==> src/rtl/fetch_pkg.sv <==
// fetch_pkg: shared constants and types for the instruction fetch stage.
//   NOP_INSTR       - instruction presented to decode when nothing is valid
//   PC_STEP         - byte increment between sequential fetches
//   FETCH_BUF_DEPTH - entries in the fetch output buffer
//   fetch_entry_t   - one buffered instruction together with its byte PC
package fetch_pkg;

    localparam logic [31:0] NOP_INSTR       = 32'h0000_0013;
    localparam int          PC_STEP         = 4;
    localparam int          FETCH_BUF_DEPTH = 2;
    localparam int          BUF_CNT_W       = $clog2(FETCH_BUF_DEPTH + 1);

    // The entry PC field is sized for the widest supported address; narrower
    // PCs are zero-extended into it.
    localparam int          MAX_ADDR_WIDTH  = 32;

    typedef struct packed {
        logic [MAX_ADDR_WIDTH-1:0] pc;
        logic [31:0]               instr;
    } fetch_entry_t;

endpackage

==> src/rtl/fetch_unit_if.sv <==
// fetch_unit_if: fetch-to-decode valid/ready channel.
//   if_valid - buffer head holds a valid instruction (fetch -> decode)
//   if_ready - decode accepts the head this cycle      (decode -> fetch)
//   if_instr - head instruction, NOP when not valid    (fetch -> decode)
//   if_pc    - byte PC of the head, 0 when not valid   (fetch -> decode)
interface fetch_unit_if #(
    parameter int ADDR_WIDTH = 32
);
    logic                  if_valid;
    logic                  if_ready;
    logic [31:0]           if_instr;
    logic [ADDR_WIDTH-1:0] if_pc;

    modport master (
        output if_valid,
        output if_instr,
        output if_pc,
        input  if_ready
    );

    modport slave (
        input  if_valid,
        input  if_instr,
        input  if_pc,
        output if_ready
    );
endinterface

==> src/rtl/fetch_buf.sv <==
// fetch_buf: 2-entry FIFO of fetch_entry_t between the PC/memory side and decode.
//   clk, rst  - clock, asynchronous active-high reset
//   push      - write wr_entry at the tail
//   pop       - drop the head
//   flush     - discard all entries; wins over push and pop
//   wr_entry  - entry to write on push
//   head      - current head entry (meaningful only when not empty)
//   full      - count == FETCH_BUF_DEPTH
//   empty     - count == 0
//   count     - number of valid entries
module fetch_buf
    import fetch_pkg::*;
(
    input  logic                 clk,
    input  logic                 rst,
    input  logic                 push,
    input  logic                 pop,
    input  logic                 flush,
    input  fetch_entry_t         wr_entry,
    output fetch_entry_t         head,
    output logic                 full,
    output logic                 empty,
    output logic [BUF_CNT_W-1:0] count
);

    fetch_entry_t         mem [FETCH_BUF_DEPTH];
    logic                 rd_ptr;
    logic                 wr_ptr;
    logic [BUF_CNT_W-1:0] cnt_q;
    logic                 do_pop;
    logic                 do_push;

    assign empty = (cnt_q == '0);
    assign full  = (cnt_q == BUF_CNT_W'(FETCH_BUF_DEPTH));
    assign count = cnt_q;
    assign head  = mem[rd_ptr];

    // When full, a simultaneous pop frees the slot the write pointer already
    // points at (the old head), so push-with-pop keeps order with no bypass.
    assign do_pop  = pop & ~empty & ~flush;
    assign do_push = push & ~flush & (~full | do_pop);

    always_ff @(posedge clk or posedge rst) begin
        if (rst) begin
            rd_ptr <= 1'b0;
            wr_ptr <= 1'b0;
            cnt_q  <= '0;
            for (int i = 0; i < FETCH_BUF_DEPTH; i++) begin
                mem[i] <= '0;
            end
        end else if (flush) begin
            rd_ptr <= 1'b0;
            wr_ptr <= 1'b0;
            cnt_q  <= '0;
        end else begin
            if (do_push) begin
                mem[wr_ptr] <= wr_entry;
                wr_ptr      <= ~wr_ptr;
            end
            if (do_pop) begin
                rd_ptr <= ~rd_ptr;
            end
            cnt_q <= cnt_q + BUF_CNT_W'(do_push) - BUF_CNT_W'(do_pop);
        end
    end

endmodule

==> src/rtl/fetch_unit.sv <==
// fetch_unit: instruction fetch stage in front of a combinational word-indexed
// program memory.
//   clk, rst        - clock, asynchronous active-high reset
//   fetch_en        - allow new fetches; buffer still drains when low
//   redirect_valid  - execute requests a PC change (flushes the buffer)
//   redirect_pc     - target byte PC, low two bits ignored
//   imem_address    - word index to memory, pc >> 2
//   imem_data       - memory read data for imem_address, same cycle
//   dec             - valid/ready channel to decode (master side)
module fetch_unit
    import fetch_pkg::*;
#(
    parameter int                    ADDR_WIDTH = 32,
    parameter logic [ADDR_WIDTH-1:0] RESET_PC   = '0
) (
    input  logic                  clk,
    input  logic                  rst,
    input  logic                  fetch_en,
    input  logic                  redirect_valid,
    input  logic [ADDR_WIDTH-1:0] redirect_pc,
    output logic [ADDR_WIDTH-1:0] imem_address,
    input  logic [31:0]           imem_data,
    fetch_unit_if.master          dec
);

    logic [ADDR_WIDTH-1:0] pc;
    logic                  pop;
    logic                  push;
    fetch_entry_t          wr_entry;
    fetch_entry_t          head;
    logic                  buf_full;
    logic                  buf_empty;
    logic [BUF_CNT_W-1:0]  buf_count;
    logic                  unused_redirect_lsb;

    assign unused_redirect_lsb = ^redirect_pc[1:0];

    assign imem_address = {2'b00, pc[ADDR_WIDTH-1:2]};

    // if_valid comes straight from buffer state, so pop never depends
    // combinationally on itself through the outputs.
    assign pop  = dec.if_valid & dec.if_ready;
    assign push = fetch_en & ~redirect_valid & (~buf_full | pop);

    assign wr_entry.pc    = MAX_ADDR_WIDTH'(pc);
    assign wr_entry.instr = imem_data;

    always_ff @(posedge clk or posedge rst) begin
        if (rst) begin
            pc <= RESET_PC;
        end else if (redirect_valid) begin
            pc <= {redirect_pc[ADDR_WIDTH-1:2], 2'b00};
        end else if (push) begin
            pc <= pc + ADDR_WIDTH'(PC_STEP);
        end
    end

    fetch_buf u_fetch_buf (
        .clk      (clk),
        .rst      (rst),
        .push     (push),
        .pop      (pop),
        .flush    (redirect_valid),
        .wr_entry (wr_entry),
        .head     (head),
        .full     (buf_full),
        .empty    (buf_empty),
        .count    (buf_count)
    );

    // Outputs are muxed from registered buffer state only.
    assign dec.if_valid = ~buf_empty;
    assign dec.if_instr = buf_empty ? NOP_INSTR : head.instr;
    assign dec.if_pc    = buf_empty ? '0 : head.pc[ADDR_WIDTH-1:0];

    a_count_in_range : assert property (
        @(posedge clk) disable iff (rst) buf_count <= BUF_CNT_W'(FETCH_BUF_DEPTH)
    );

endmodule

==> src/flat_wrapper.sv <==
// flat-port wrapper written by rule: the top's interface ports become plain ports
module fetch_unit_flat import fetch_pkg::*;
#(
    parameter int                    ADDR_WIDTH = 32,
    parameter logic [ADDR_WIDTH-1:0] RESET_PC   = '0
)
  (clk, rst, fetch_en, redirect_valid, redirect_pc, imem_address, imem_data, dec_if_valid, dec_if_instr, dec_if_pc, dec_if_ready);
  fetch_unit_if #(.ADDR_WIDTH(ADDR_WIDTH)) dec_i ();
  input  logic clk;
  input  logic rst;
  input  logic fetch_en;
  input  logic redirect_valid;
  input  logic [ADDR_WIDTH-1:0] redirect_pc;
  output logic [ADDR_WIDTH-1:0] imem_address;
  input  logic [31:0] imem_data;
  output wire logic [$bits(dec_i.if_valid)-1:0] dec_if_valid;
  output wire logic [$bits(dec_i.if_instr)-1:0] dec_if_instr;
  output wire logic [$bits(dec_i.if_pc)-1:0] dec_if_pc;
  input wire logic [$bits(dec_i.if_ready)-1:0] dec_if_ready;
  assign dec_if_valid = dec_i.if_valid;
  assign dec_if_instr = dec_i.if_instr;
  assign dec_if_pc = dec_i.if_pc;
  assign dec_i.if_ready = dec_if_ready;
  fetch_unit #(.ADDR_WIDTH(ADDR_WIDTH), .RESET_PC(RESET_PC)) u_core (.clk(clk), .rst(rst), .fetch_en(fetch_en), .redirect_valid(redirect_valid), .redirect_pc(redirect_pc), .imem_address(imem_address), .imem_data(imem_data), .dec(dec_i));
endmodule
==> config.mk <==
export PLATFORM = asap7
export DESIGN_NAME = fetch_unit_flat
export DESIGN_NICKNAME = d
export VERILOG_FILES = /design/src/rtl/fetch_pkg.sv /design/src/rtl/fetch_unit_if.sv /design/src/rtl/fetch_buf.sv /design/src/rtl/fetch_unit.sv /design/src/flat_wrapper.sv
export SDC_FILE = /design/constraint.sdc
export NUM_CORES = 1
export LEC_CHECK = 0
export BUFFER_PORTS_ARGS = -buffer_cell BUFx2_ASAP7_75t_R
export CAP_MARGIN = 10
export CORE_AREA = 1.5 1.5 16.2 23.7
export CORNER = WC
export DETAILED_ROUTE_END_ITERATION = 12
export DIE_AREA = 0 0 17.7 25.2
export GPL_TIMING_DRIVEN = 0
export PLACE_DENSITY = 0.69
export SLEW_MARGIN = 20
export SYNTH_ARGS = -nofsm -noshare
export SYNTH_HDL_FRONTEND = slang
export SYNTH_SLANG_ARGS = --single-unit
export TNS_END_PERCENT = 1
==> constraint.sdc <==
# times in ps, capacitances in fF
create_clock -name clk -period 1070 [get_ports clk]
set_input_delay 214 -clock clk [delete_from_list [all_inputs] [get_ports clk]]
set_output_delay 214 -clock clk [all_outputs]
set_load 1 [all_outputs]
== Word level (Yosys, flattened, before mapping) ==
Cells that the tools add are included.

* Add/sub/neg operators: 3
* Magnitude comparators: 3
* Equal/unequal tests: 1
* Muxes and demuxes: 15
* Bitwise logic cells: 16
* Reduce and logical (&&, ||, !) cells: 6

{| class="wikitable"
|+ Operators with widths
! kind !! number
|-
| 2-to-1 mux 64 bit || 4
|-
| bitwise mux 128 bit || 1
|-
| 2-to-1 mux 32 bit || 4
|-
| demux 64 bit (select 1 bit) || 1
|-
| adder 32 x 3 -> 32 bit, second input constant || 1
|-
| bitwise AND 1 bit || 7
|-
| nonzero test 2 bit || 3
|-
| NOT 1 bit || 5
|-
| >= comparator 2 bit, second input constant || 2
|-
| 2-to-1 mux 1 bit || 4
|-
| NOT 1 -> 2 bit || 2
|-
| adder 2 x 1 -> 2 bit || 1
|-
| == test 2 bit, second input constant || 1
|-
| logical NOT 2 bit || 1
|-
| < comparator 2 x 1 -> 1 bit, second input constant || 1
|-
| 2-to-1 mux 2 bit || 1
|-
| OR 1 bit || 2
|-
| AND reduction 2 bit || 1
|-
| subtractor 2 x 1 -> 2 bit || 1
|-
| logical AND 1 bit || 1
|}

* Register bits: 164
* Bits of input ports: 69
* Output and inout bits: 97
* Word-level logic and storage cells: 52

== Depth between registers and ports, before layout ==
Gate-level depths: netlist of run 1.

* Word-level depth: 10
* Mapped depth: 9
* Depth with buffers taken out: 5

== Cells and area by module ==
Synthesis of run 1 repeated with hierarchy kept, for this count alone.

* Cell total of the unflattened synthesis: 1035
* Area total of the unflattened synthesis: 138.204 um2

{| class="wikitable"
|+ Modules (own cells, without submodules)
! module !! times used !! cells an instance !! area an instance (um2) !! sequential area each (um2)
|-
| fetch_buf || 1 || 729 || 100.952 || 50.039
|-
| fetch_unit || 1 || 306 || 37.252 || 11.372
|}

== Worst setup path before layout of run 1 ==
No wires, ideal clock.

* Path type: input port to flip-flop
* From: in dec_if_ready
* To: reg u_core.u_fetch_buf.mem[63] (netlist name)
* Library setup time: 34.0 ps
* Data arrival time: 544.3 ps
* Data required time: 1036.0 ps
* Setup slack: 491.7 ps
* Stages on the path: 8
* Buffers on the path: 5
* Cell sequence: BUFx2 -> OR3x1 -> BUFx2 -> AND3x1 -> BUFx2 -> BUFx2 -> BUFx3 -> OA21x2

* Word-level cells in the longest chain between the ends: 6
* Elaborated cells on any way between the ends: 9
* Classes of those cells: bitwise: 8; reduce/logical: 1

{| class="wikitable"
|+ Ends and longest elaborated chain
! item !! RTL line !! RTL
|-
| start, declared || flat_wrapper.sv:19 || <nowiki>input wire logic [$bits(dec_i.if_ready)-1:0] dec_if_ready;</nowiki>
|-
| bitwise AND 1 bit * || fetch_unit.sv:42 || <nowiki>assign pop = dec.if_valid & dec.if_ready;</nowiki>
|-
| OR 1 bit or bitwise AND 1 bit (tied branches) || fetch_unit.sv:43, fetch_buf.sv:40 ||
|-
| bitwise AND 1 bit, on equally long branches || fetch_unit.sv:43, fetch_buf.sv:40 ||
|-
| bitwise AND 1 bit or OR 1 bit (tied branches) || fetch_buf.sv:41 || <nowiki>assign do_push = push & ~flush & (~full | do_pop);</nowiki>
|-
| bitwise AND 1 bit * || fetch_buf.sv:41 ||
|-
| AND reduction 2 bit (no source line) * || n/a ||
|-
| end signal, assigned by index || fetch_buf.sv:57 || <nowiki>mem[wr_ptr] <= wr_entry;</nowiki>
|-
| end, declared || fetch_buf.sv:26 || <nowiki>fetch_entry_t mem [FETCH_BUF_DEPTH];</nowiki>
|}

Mark *: on every way between the ends. The rest lies on a longest branch, timed or not.
A chain may end at the register's enable or synchronous reset.

== Worst setup path after layout of run 1 ==
* From: reg u_core.u_fetch_buf.cnt_q[0], in the netlist u_core.u_fetch_buf.count[0]
* To: out dec_if_instr[25]

* Word-level cells in the longest chain between the ends: 2

{| class="wikitable"
|+ Ends and longest elaborated chain
! item !! RTL line !! RTL
|-
| start, declared || fetch_buf.sv:29 || <nowiki>logic [BUF_CNT_W-1:0] cnt_q;</nowiki>
|-
| start signal, assigned || fetch_buf.sv:63 || <nowiki>cnt_q <= cnt_q + BUF_CNT_W'(do_push) - BUF_CNT_W'(do_pop);</nowiki>
|-
| logical NOT 2 bit || fetch_buf.sv:33 || <nowiki>assign empty = (cnt_q == '0);</nowiki>
|-
| 2-to-1 mux 32 bit || fetch_unit.sv:73 || <nowiki>assign dec.if_instr = buf_empty ? NOP_INSTR : head.instr;</nowiki>
|-
| end, declared || flat_wrapper.sv:17 || <nowiki>output wire logic [$bits(dec_i.if_instr)-1:0] dec_if_instr;</nowiki>
|}

Every way passes these cells.

==> impl_metrics.env, run 1 <==
export IMPL_run_status="finished, final reports clean"
export IMPL_yosys_warnings=1
export IMPL_detail_route_iter0_violations=141
export IMPL_min_clock_period_post_route_ps=729
export IMPL_clock_sink_count=158
export IMPL_worstPathMaxFanout=10
export IMPL_worst_setup_path_end_kind="primary output"
export IMPL_finalHoldViolations=0
export IMPL_overflow_left_after_global_routing=0
export IMPL_synthFlopType="DFFASRHQNx1_ASAP7_75t_R"
export IMPL_synth_common_cells="NAND2x1_ASAP7_75t_R (163), DFFASRHQNx1_ASAP7_75t_R (158), OA21x2_ASAP7_75t_R (131)"
export IMPL_finClkSkew_ps=9.53
export IMPL_post_synthesis_cell_type_with_the_largest_combined_area="DFFASRHQNx1_ASAP7_75t_R"
export IMPL_top_layer_used="M5"
export IMPL_route_antenna_remaining_nets=0
export IMPL_post_synth_cell_area_avg_sq_um=0.137
export IMPL_seq_area_frac_synth=0.468
export IMPL_finalHoldWorstSlack_ps=95.5
export IMPL_dieHeight_um=25.2
export IMPL_part_of_the_cycle_the_worst_path_needs=0.682
export IMPL_synthesis_instances=935
export IMPL_maximum_clock_rate_mhz=1370
export IMPL_floorplan_rows=81
export IMPL_num_io_pins=166
export IMPL_hold_path_class="flip-flop to flip-flop"
export IMPL_yosys_top_cells_area="DFFASRHQNx1_ASAP7_75t_R (47%), NAND2x1_ASAP7_75t_R (11%), OA21x2_ASAP7_75t_R (10%), BUFx2_ASAP7_75t_R (7.1%), OA211x2_ASAP7_75t_R (5.6%)"
export IMPL_floorplan_initialDensity=0.398
export IMPL_viasPerCell=6.77
export IMPL_fp_dieArea_sq_um=446
export IMPL_core_region_area_sq_um=321
export IMPL_worst_setup_path_start_kind="flip-flop"
export IMPL_final_nets=1346
export IMPL_timing_setup_critical_path_class="flip-flop to primary output"
export IMPL_timing_critical_path_buf_inv=5
export IMPL_placed_area_sq_um=153
export IMPL_routed_wirelength_um=3300
export IMPL_via_count_of_the_first_global_routing_pass=8792
export IMPL_yosys_area_top_type_share=0.468
export IMPL_vdd_ir_drop_worst_uv=1320
export IMPL_synth_ff_latch_count=158
export IMPL_timing_critical_path_arrival_ps=515
export IMPL_grt_usage=0.0885
export IMPL_grt_start_max_net_pins=32
export IMPL_setup_violators_final=0
export IMPL_max_clock_path_buffers=2
export IMPL_postLayoutCoreUtil=0.497
export IMPL_routedWlPerCell_um=2.28
export IMPL_cp_delay_by_family_top="buffers and inverters"
export IMPL_clock_tree_htree_level_count=4
export IMPL_syn2layout_area_growth_pct=24.8
export IMPL_drc_errors=0
export IMPL_critical_path_max_stage_delay_ps=83
export IMPL_critPathSlowestCell="DFFASRHQNx1_ASAP7_75t_R"
export IMPL_clkSlewWorstSetupHoldPaths_ps=20
export IMPL_wl_m3_um=1710
export IMPL_synth_cell_type_count=32
export IMPL_routabilityCongestion=0.567
export IMPL_ys_async_sr_fraction=1.00
export IMPL_final_cell_area_sq_um=160
export IMPL_cts_tree="built"
export IMPL_fillCellCount=1756
export IMPL_synthesis_area_sq_um=128
export IMPL_number_of_i_o_port_buffers=158
export IMPL_synth_most_common_cell="NAND2x1_ASAP7_75t_R"
export IMPL_pwr_density_cell_nw_per_um2=2900
export IMPL_m4WireLength_um=314
export IMPL_power_leakage_uw=1.61
export IMPL_drt_first_pass_iters=4
export IMPL_grt_pass1_wl_um=4990
export IMPL_hpwl_um=2500
export IMPL_routedLengthm2_um=1150
export IMPL_cts_root_buf="BUFx8_ASAP7_75t_R"
export IMPL_insertedDiodeCount=0
export IMPL_worst_skew_pair_later_pin_latency_ps=115
export IMPL_timing_final_max_slew_violations=0
export IMPL_setup_repair_after_global_routing_missed_its_margin="no"
export IMPL_cp_data_required_time_ps=856
export IMPL_tns_ps=0
export IMPL_cap_viol_max_count=0
export IMPL_final_critical_path_setup_slack_ps=341
export IMPL_path_common_cell="BUFx2_ASAP7_75t_R"
export IMPL_slew_headroom=0.659
export IMPL_critical_path_cell_chain="BUFx2 > NAND2x1 > BUFx2 > BUFx2 > OA211x2 > BUFx2 > BUFx2"
export IMPL_ctsHoldBuffers=0
export IMPL_detailedPlace_worstSlack_ps=417
export IMPL_die_width_um=17.7
export IMPL_cts_made_buffers=17
export IMPL_detailroute_via_count=9816
export IMPL_cts_repair_timing_setup_buffer_count=0
export IMPL_tightestPinTransition_ps=109
export IMPL_post_route_cells_drive_above_1_share=0.441
export IMPL_cts_resized=0
## area by class of cell
cell class | instances | area, sq um | area share
clock inverters | 4 | 0.335 | 0.00210
flip-flops and latches | 158 | 59.9 | 0.375
inverters | 100 | 4.42 | 0.0277
multi-input cells | 546 | 53.9 | 0.338
repair buffers | 163 | 13.1 | 0.0822
clock buffers | 25 | 6.53 | 0.0409
plain buffers | 129 | 9.64 | 0.0604
tie cells | 162 | 7.09 | 0.0444
well taps | 162 | 4.72 | 0.0296
## metrics by stage
stage / cells / total power [uW]
after floorplan: 1095 / 278
after global placement: 1415 / 305
after detailed placement: 1420 / 306
after CTS: 1449 / 465
after global routing: 1449 / 477
final: 1449 / 462
## cells in the final DEF (no fill, tap or decap), drive strengths merged, types with 2 or more instances in the layout
cell type,Yosys,routed
NOR2,8,8
AND4,9,9
NOR3,3,3
OA211,61,61
AND2,12,12
TIEHI,1,158
AO21,37,37
OAI21,4,4
AO32,11,11
INV,100,104
OR4,9,9
AO221,9,9
OR2,36,36
XNOR2,3,3
DFFASRHQN,158,158
OA21,131,131
NAND2,163,163
AO22,3,3
AND3,12,12
AND5,2,2
TIELO,1,4
OR5,9,9
OR3,21,21
BUF,129,317
## worst reg2reg max path: stages, from the launching register on
cell and delay [ps]:
DFFASRHQNx1_ASAP7_75t_R 129, OR5x1_ASAP7_75t_R 91, BUFx6f_ASAP7_75t_R 40, OR3x2_ASAP7_75t_R 70, BUFx6f_ASAP7_75t_R 43, OR5x1_ASAP7_75t_R 87, NOR2x1_ASAP7_75t_R 20, AO221x2_ASAP7_75t_R 33
## kinds of logic (layout without fill, tap and decap cells)
| family | count (synthesis) | count (layout) | share of synthesized area |
|---|---|---|---|
| flip-flops | 158 | 158 | 0.468 |
| XOR/XNOR | 3 | 3 | 0.00388 |
| AO/OA/AOI/OAI | 259 | 259 | 0.217 |
| AND/OR/NAND/NOR | 284 | 284 | 0.201 |
| buffers and inverters | 229 | 421 | 0.110 |
| other | 2 | 162 | 0.000684 |
## per-layer routing
layer,vias to the layer above,track usage
M2,5478,0.187
M3,647,0.189
M5,0,0.0300
M7,-,0
M1,3574,-
M4,117,0.0265
M6,0,0
## report_power, final
part | leakage [uW] | total, uW | switching, uW | internal (uW)
registers | 0.407 | 182 | 17.9 | 164
logic | 1.06 | 122 | 54.9 | 66.2
clock network | 0.144 | 158 | 56.2 | 102
total | 1.61 | 462 | 129 | 332
## final timing paths
| path | slack [ps] | start | cells after the start | endpoint |
|---|---|---|---|---|
| max | 341 | u_core.u_fetch_buf.count[0] | 7 | dec_if_instr[25] |
| min | 95 | u_core.pc[31] | 2 | u_core.u_fetch_buf.mem[63] |
| max reg2reg | 521 | u_core.pc[5] | 7 | u_core.pc[17] |
| min reg2reg | 95 | u_core.pc[31] | 2 | u_core.u_fetch_buf.mem[63] |
| max in group asynchronous | 742 | rst | 5 | u_core.u_fetch_buf.mem[43] |
| min in group asynchronous | 117 | rst | 2 | u_core.u_fetch_buf.mem[9] |
## registers in the layout (all words and copies together) (netlist names)
name	count
u_core.u_fetch_buf.mem	124
u_core.u_fetch_buf.count	2
u_core.pc	30
u_core.u_fetch_buf.rd_ptr	1
u_core.u_fetch_buf.wr_ptr	1
Power figures use the tool's default switching activity.
==> run 2: changes to the inputs <==
Settings changed: PLACE_DENSITY 0.69 to 0.71.
Clock period 1070 ps to 640 ps, I/O delays scaled along.
==> run 2 against run 1 <==
Effect of this change: core utilization about the same; sequential share of layout area hardly changed; via count is 0.39% lower; power grew 68%; count of clock-buffer cells in the layout increased by 3; worst hold slack worse by 59 ps; sequential power grew 67%; cell count about the same; worst setup slack lost 320 ps; clock power up 72%; critical path depth fell by 1; clock skew decreased by 0.91 ps; largest power group unchanged; highest routed layer unchanged.
==> impl_metrics.env, run 2 (same netlist as run 1, synthesis figures left out) <==
export IMPL_run_status="finished, final reports clean"
export IMPL_cts_tree="built"
export IMPL_timing_setup_critical_path_class="flip-flop to primary output"
export IMPL_detailroute_via_count=9778
export IMPL_timing_final_max_slew_violations=0
export IMPL_drt_first_pass_iters=4
export IMPL_cts_root_buf="BUFx8_ASAP7_75t_R"
export IMPL_mostFrequentLayoutCell="BUFx2_ASAP7_75t_R"
export IMPL_clock_sink_count=158
export IMPL_critPathSlowestCell="DFFASRHQNx1_ASAP7_75t_R"
export IMPL_part_of_the_cycle_the_worst_path_needs=0.968
export IMPL_finClkSkew_ps=8.62
export IMPL_floorplan_rows=81
export IMPL_tightestPinTransition_ps=112
export IMPL_final_nets=1345
export IMPL_floorplan_initialDensity=0.398
export IMPL_worstPathMaxFanout=10
export IMPL_crit_reg2reg_capture="u_core.pc[17]"
export IMPL_ctsHoldBuffers=0
export IMPL_insertedDiodeCount=0
export IMPL_post_route_cells_drive_above_1_share=0.442
export IMPL_timing_reg2reg_setup_slack_ps=99
export IMPL_regToRegStartpoint="u_core.pc[5]"
export IMPL_core_region_area_sq_um=321
export IMPL_maximum_clock_rate_mhz=1610
export IMPL_worst_setup_path_start_kind="flip-flop"
export IMPL_num_io_pins=166
export IMPL_hpwl_um=2520
export IMPL_worst_setup_path_end_kind="primary output"
export IMPL_tns_ps=0
export IMPL_route_antenna_remaining_nets=0
export IMPL_total_power_uw=778
export IMPL_min_clock_period_post_route_ps=619
export IMPL_detail_route_iter0_violations=132
export IMPL_setup_violators_final=0
export IMPL_pwr_density_cell_nw_per_um2=4880
export IMPL_placed_cells_incl_taps=1419
export IMPL_dieHeight_um=25.2
export IMPL_m3_usage=0.192
export IMPL_m4_grt_util=0.0258
export IMPL_cap_viol_max_count=0
export IMPL_regArea_sq_um=59.9
export IMPL_top_library_cells_by_usage_in_the_layout_fill_and_taps_aside="BUFx2_ASAP7_75t_R (283), NAND2x1_ASAP7_75t_R (163), DFFASRHQNx1_ASAP7_75t_R (158), TIEHIx1_ASAP7_75t_R (158), OA21x2_ASAP7_75t_R (131)"
export IMPL_slew_headroom=0.651
export IMPL_critical_path_cell_chain="BUFx2 > BUFx2 > BUFx2 > OA211x2 > BUFx2 > BUFx2"
export IMPL_path_common_cell="BUFx2_ASAP7_75t_R"
export IMPL_grt_busiest_layer="M3"
export IMPL_fp_dieArea_sq_um=446
export IMPL_finish_cell_count_without_fillers=1450
export IMPL_hold_path_class="primary input to async pin"
export IMPL_worst_skew_pair_later_pin_latency_ps=114
export IMPL_multi_input_comb_area_sq_um=53.9
export IMPL_grt_start_max_net_pins=40
export IMPL_grt_usage=0.0890
export IMPL_finalHoldViolations=0
export IMPL_worst_setup_path_startpoint="u_core.u_fetch_buf.rd_ptr"
export IMPL_critical_path_max_stage_delay_ps=82
export IMPL_cp_data_required_time_ps=512
export IMPL_clock_tree_htree_level_count=4
export IMPL_grt_pass1_wl_um=5030
export IMPL_setup_repair_after_global_routing_missed_its_margin="yes"
export IMPL_number_of_i_o_port_buffers=158
export IMPL_detailedPlace_worstSlack_ps=67.9
export IMPL_worst_r2r_path_depth=7
export IMPL_cts_made_buffers=17
export IMPL_overflow_left_after_global_routing=0
export IMPL_clkSlewWorstSetupHoldPaths_ps=18
export IMPL_largest_register_ff_count=124
export IMPL_fillCellCount=1766
export IMPL_routed_wirelength_um=3310
export IMPL_syn2layout_area_growth_pct=24.9
export IMPL_power_leakage_uw=1.61
export IMPL_vdd_ir_drop_worst_uv=2110
export IMPL_via_count_of_the_first_global_routing_pass=9051
export IMPL_max_clock_path_buffers=2
export IMPL_routedWlPerCell_um=2.29
export IMPL_final_critical_path_setup_slack_ps=20.6
export IMPL_viasPerCell=6.74
export IMPL_drc_errors=0
export IMPL_globalRoutem2Util=0.182
export IMPL_top_register="u_core.u_fetch_buf.mem"
export IMPL_routabilityCongestion=0.565
export IMPL_die_width_um=17.7
export IMPL_timing_critical_path_arrival_ps=491
run 2: cell types whose count changed in the layout (fill, tap and decap cells not counted):
cell | before | now
BUFx3_ASAP7_75t_R | 1 | 5
BUFx10_ASAP7_75t_R | 1 | 3
BUFx2_ASAP7_75t_R | 285 | 283
BUFx16f_ASAP7_75t_R | 21 | 20
BUFx8_ASAP7_75t_R | 6 | 5
INVx4_ASAP7_75t_R | 2 | 1
INVx5_ASAP7_75t_R | 1 | 0
INVx6_ASAP7_75t_R | 0 | 1
run 2: timing repair:
item,CTS,global route
endpoints found under the setup margin,4,44
endpoints found under the hold margin,0,0
resized for setup,1,3
setup buffers,0,0
run 2: layer usage:
metal	wire, um	vias to the layer above
M7	0	-
M6	0	0
M5	152	0
M4	311	126
M3	1740	605
M2	1110	5473
M1	-	3574
run 2: worst max path at each step:
stage,to,slack (ps),cells after the start
2_1_floorplan,u_core.pc[17],145,7
3_3_place_gp,u_core.u_fetch_buf.mem[117],-3,2
3_5_place_dp,u_core.u_fetch_buf.mem[3],68,8
4_1_cts,dec_if_pc[14],7,7
5_1_grt,dec_if_pc[27],-2,6
6_report,dec_if_instr[25],21,6
run 2: final cells by class:
type | instances | share of cell area
multi-input combinational | 546 | 0.337
clock buffer | 28 | 0.0433
buffer | 129 | 0.0607
tap | 162 | 0.0296
inverter | 100 | 0.0279
clock inverter | 3 | 0.00146
timing repair buffer | 162 | 0.0802
tie | 162 | 0.0444
sequential | 158 | 0.375
run 2: power by group:
group	switching (uW)	internal, uW
logic	91.8	110
registers	29.8	274
clock network	93.5	177
run 2: critical path, delay by kind of cell (launching register included):
kind	cells	cell delay [ps]
buffers and inverters	5	235
AO/OA/AOI/OAI	1	57
flip-flops	1	82
run 2: stage by stage:
stage / utilization / hold WS (ps) / instance area [sq um]
3_3_place_gp: 0.470 / 101 / 151
2_1_floorplan: - / 98.4 / 135
3_5_place_dp: 0.475 / 101 / 152
4_1_cts: 0.497 / 30.8 / 160
6_report: 0.497 / 36.3 / 160
5_1_grt: 0.497 / 30.2 / 160
==> run 3: changes to the inputs <==
Settings changed: CTS_BUF_LIST from default to BUFx4_ASAP7_75t_R BUFx8_ASAP7_75t_R BUFx16f_ASAP7_75t_R.
==> run 3 against run 2 <==
Effect of this change: core utilization decreased by 0.10 points; sequential cell count unchanged; clock power decreased by 4%; fmax about the same; worst hold slack got worse by 0.45 ps.
==> impl_metrics.env, run 3 (same netlist as run 1, synthesis figures left out) <==
export IMPL_run_status="finished, final reports clean"
export IMPL_vdd_ir_drop_worst_uv=1750
export IMPL_grt_start_max_net_pins=40
export IMPL_detailroute_via_count=9747
export IMPL_cts_made_buffers=17
export IMPL_largest_register_ff_count=124
export IMPL_power_leakage_uw=1.60
export IMPL_finClkSkew_ps=9.52
export IMPL_timing_critical_path_arrival_ps=492
export IMPL_part_of_the_cycle_the_worst_path_needs=0.968
export IMPL_finalHoldViolations=0
export IMPL_routedWlPerCell_um=2.29
export IMPL_total_power_uw=768
export IMPL_number_of_i_o_port_buffers=158
export IMPL_slew_headroom=0.643
export IMPL_pwr_density_cell_nw_per_um2=4820
export IMPL_m4WireLength_um=314
export IMPL_drc_errors=0
export IMPL_min_clock_period_post_route_ps=620
export IMPL_floorplan_rows=81
export IMPL_setup_repair_after_global_routing_missed_its_margin="yes"
export IMPL_cap_viol_max_count=0
export IMPL_worst_setup_path_start_kind="flip-flop"
export IMPL_syn2layout_area_growth_pct=24.6
export IMPL_timing_reg2reg_setup_slack_ps=97
export IMPL_viasPerCell=6.72
export IMPL_setup_violators_final=0
export IMPL_clock_tree_htree_level_count=4
export IMPL_timing_final_max_slew_violations=0
export IMPL_die_width_um=17.7
export IMPL_grt_pass1_wl_um=5030
export IMPL_hpwl_um=2520
export IMPL_via_count_of_the_first_global_routing_pass=9045
export IMPL_critPathSlowestCell="DFFASRHQNx1_ASAP7_75t_R"
export IMPL_route_antenna_remaining_nets=0
export IMPL_critical_path_max_stage_delay_ps=83
export IMPL_maximum_clock_rate_mhz=1610
export IMPL_detail_route_iter0_violations=140
export IMPL_cp_data_required_time_ps=512
export IMPL_wl_m3_um=1740
export IMPL_overflow_left_after_global_routing=0
export IMPL_critical_path_cell_chain="BUFx2 > BUFx2 > BUFx2 > OA211x2 > BUFx2 > BUFx2"
export IMPL_timing_setup_critical_path_class="flip-flop to primary output"
export IMPL_mostFrequentLayoutCell="BUFx2_ASAP7_75t_R"
export IMPL_cts_root_buf="BUFx8_ASAP7_75t_R"
export IMPL_floorplan_initialDensity=0.398
export IMPL_clock_sink_count=158
export IMPL_core_region_area_sq_um=321
export IMPL_grt_usage=0.0889
export IMPL_fp_dieArea_sq_um=446
export IMPL_worst_setup_path_end_kind="primary output"
export IMPL_top_library_cells_by_usage_in_the_layout_fill_and_taps_aside="BUFx2_ASAP7_75t_R (279), NAND2x1_ASAP7_75t_R (163), DFFASRHQNx1_ASAP7_75t_R (158), TIEHIx1_ASAP7_75t_R (158), OA21x2_ASAP7_75t_R (131)"
export IMPL_top_register="u_core.u_fetch_buf.mem"
export IMPL_cts_tree="built"
export IMPL_finalHoldWorstSlack_ps=35.8
export IMPL_num_io_pins=166
export IMPL_routedLengthm2_um=1110
export IMPL_routed_wirelength_um=3310
export IMPL_insertedDiodeCount=0
export IMPL_dieHeight_um=25.2
export IMPL_hold_path_class="primary input to async pin"
export IMPL_final_nets=1345
export IMPL_post_route_cells_drive_above_1_share=0.442
export IMPL_worst_skew_pair_later_pin_latency_ps=115
export IMPL_tightestPinTransition_ps=114
export IMPL_worstPathMaxFanout=10
export IMPL_drt_first_pass_iters=4
export IMPL_routabilityCongestion=0.565
export IMPL_clkSlewWorstSetupHoldPaths_ps=18
export IMPL_max_clock_path_buffers=2
export IMPL_path_common_cell="BUFx2_ASAP7_75t_R"
run 3: path summary, 6_finish.rpt:
| check | start | endpoint | cells past startpoint |
|---|---|---|---|
| max | u_core.u_fetch_buf.rd_ptr | dec_if_pc[27] | 6 |
| min | rst | u_core.u_fetch_buf.mem[27] | 2 |
| max reg2reg | u_core.pc[5] | u_core.pc[17] | 7 |
| min reg2reg | u_core.pc[31] | u_core.u_fetch_buf.mem[63] | 2 |
| max in group asynchronous | rst | u_core.u_fetch_buf.mem[53] | 4 |
| min in group clk | redirect_pc[10] | u_core.pc[10] | 2 |
run 3: per-stage QoR:
stage / worst slack, ps / instance area (sq um) / cells / utilization / setup TNS, ps
6_report: 20.3 / 159 / 1450 / 0.496 / 0
5_1_grt: -2.17 / 159 / 1450 / 0.496 / -9.17
4_1_cts: 7.23 / 159 / 1450 / 0.496 / 0
3_5_place_dp: 67.9 / 152 / 1419 / 0.475 / 0
3_3_place_gp: -3.00 / 151 / 1415 / 0.470 / -56.4
2_1_floorplan: 145 / 135 / 1095 / - / 0
run 3: critical path, delay by kind of cell, from the launching register on:
family                 cells  cell delay, ps
AOI/OAI and AO/OA          1              58
buffers and inverters      5             235
DFF                        1              83
run 3: repair_timing:
action / CTS / global route
setup endpoints to repair: 4 / 44
resized for setup: 1 / 3
cloned: 0 / 0
hold buffers: 0 / 0
setup buffers: 0 / 0
run 3: metal layers:
metal | part of all wire | track usage
M7 | 0 | 0
M6 | 0 | 0
M5 | 0.046 | 0.0343
M4 | 0.095 | 0.0267
M3 | 0.52 | 0.192
M2 | 0.33 | 0.181
run 3: where the power goes:
| part | total [uW] | internal, uW | switching, uW |
|---|---|---|---|
| combinational | 203 | 110 | 91.9 |
| sequential | 304 | 274 | 29.8 |
| clock | 261 | 167 | 93.9 |
run 3: final cells by class:
type	count	area [sq um]
plain buffers	129	9.70
clock buffers	25	6.42
inverters	100	4.45
clock inverters	6	0.408
repair buffers	162	12.8
tie cells	162	7.09
multi-input cells	546	53.9
well taps	162	4.72
fillers	1775	162
flip-flops and latches	158	59.9
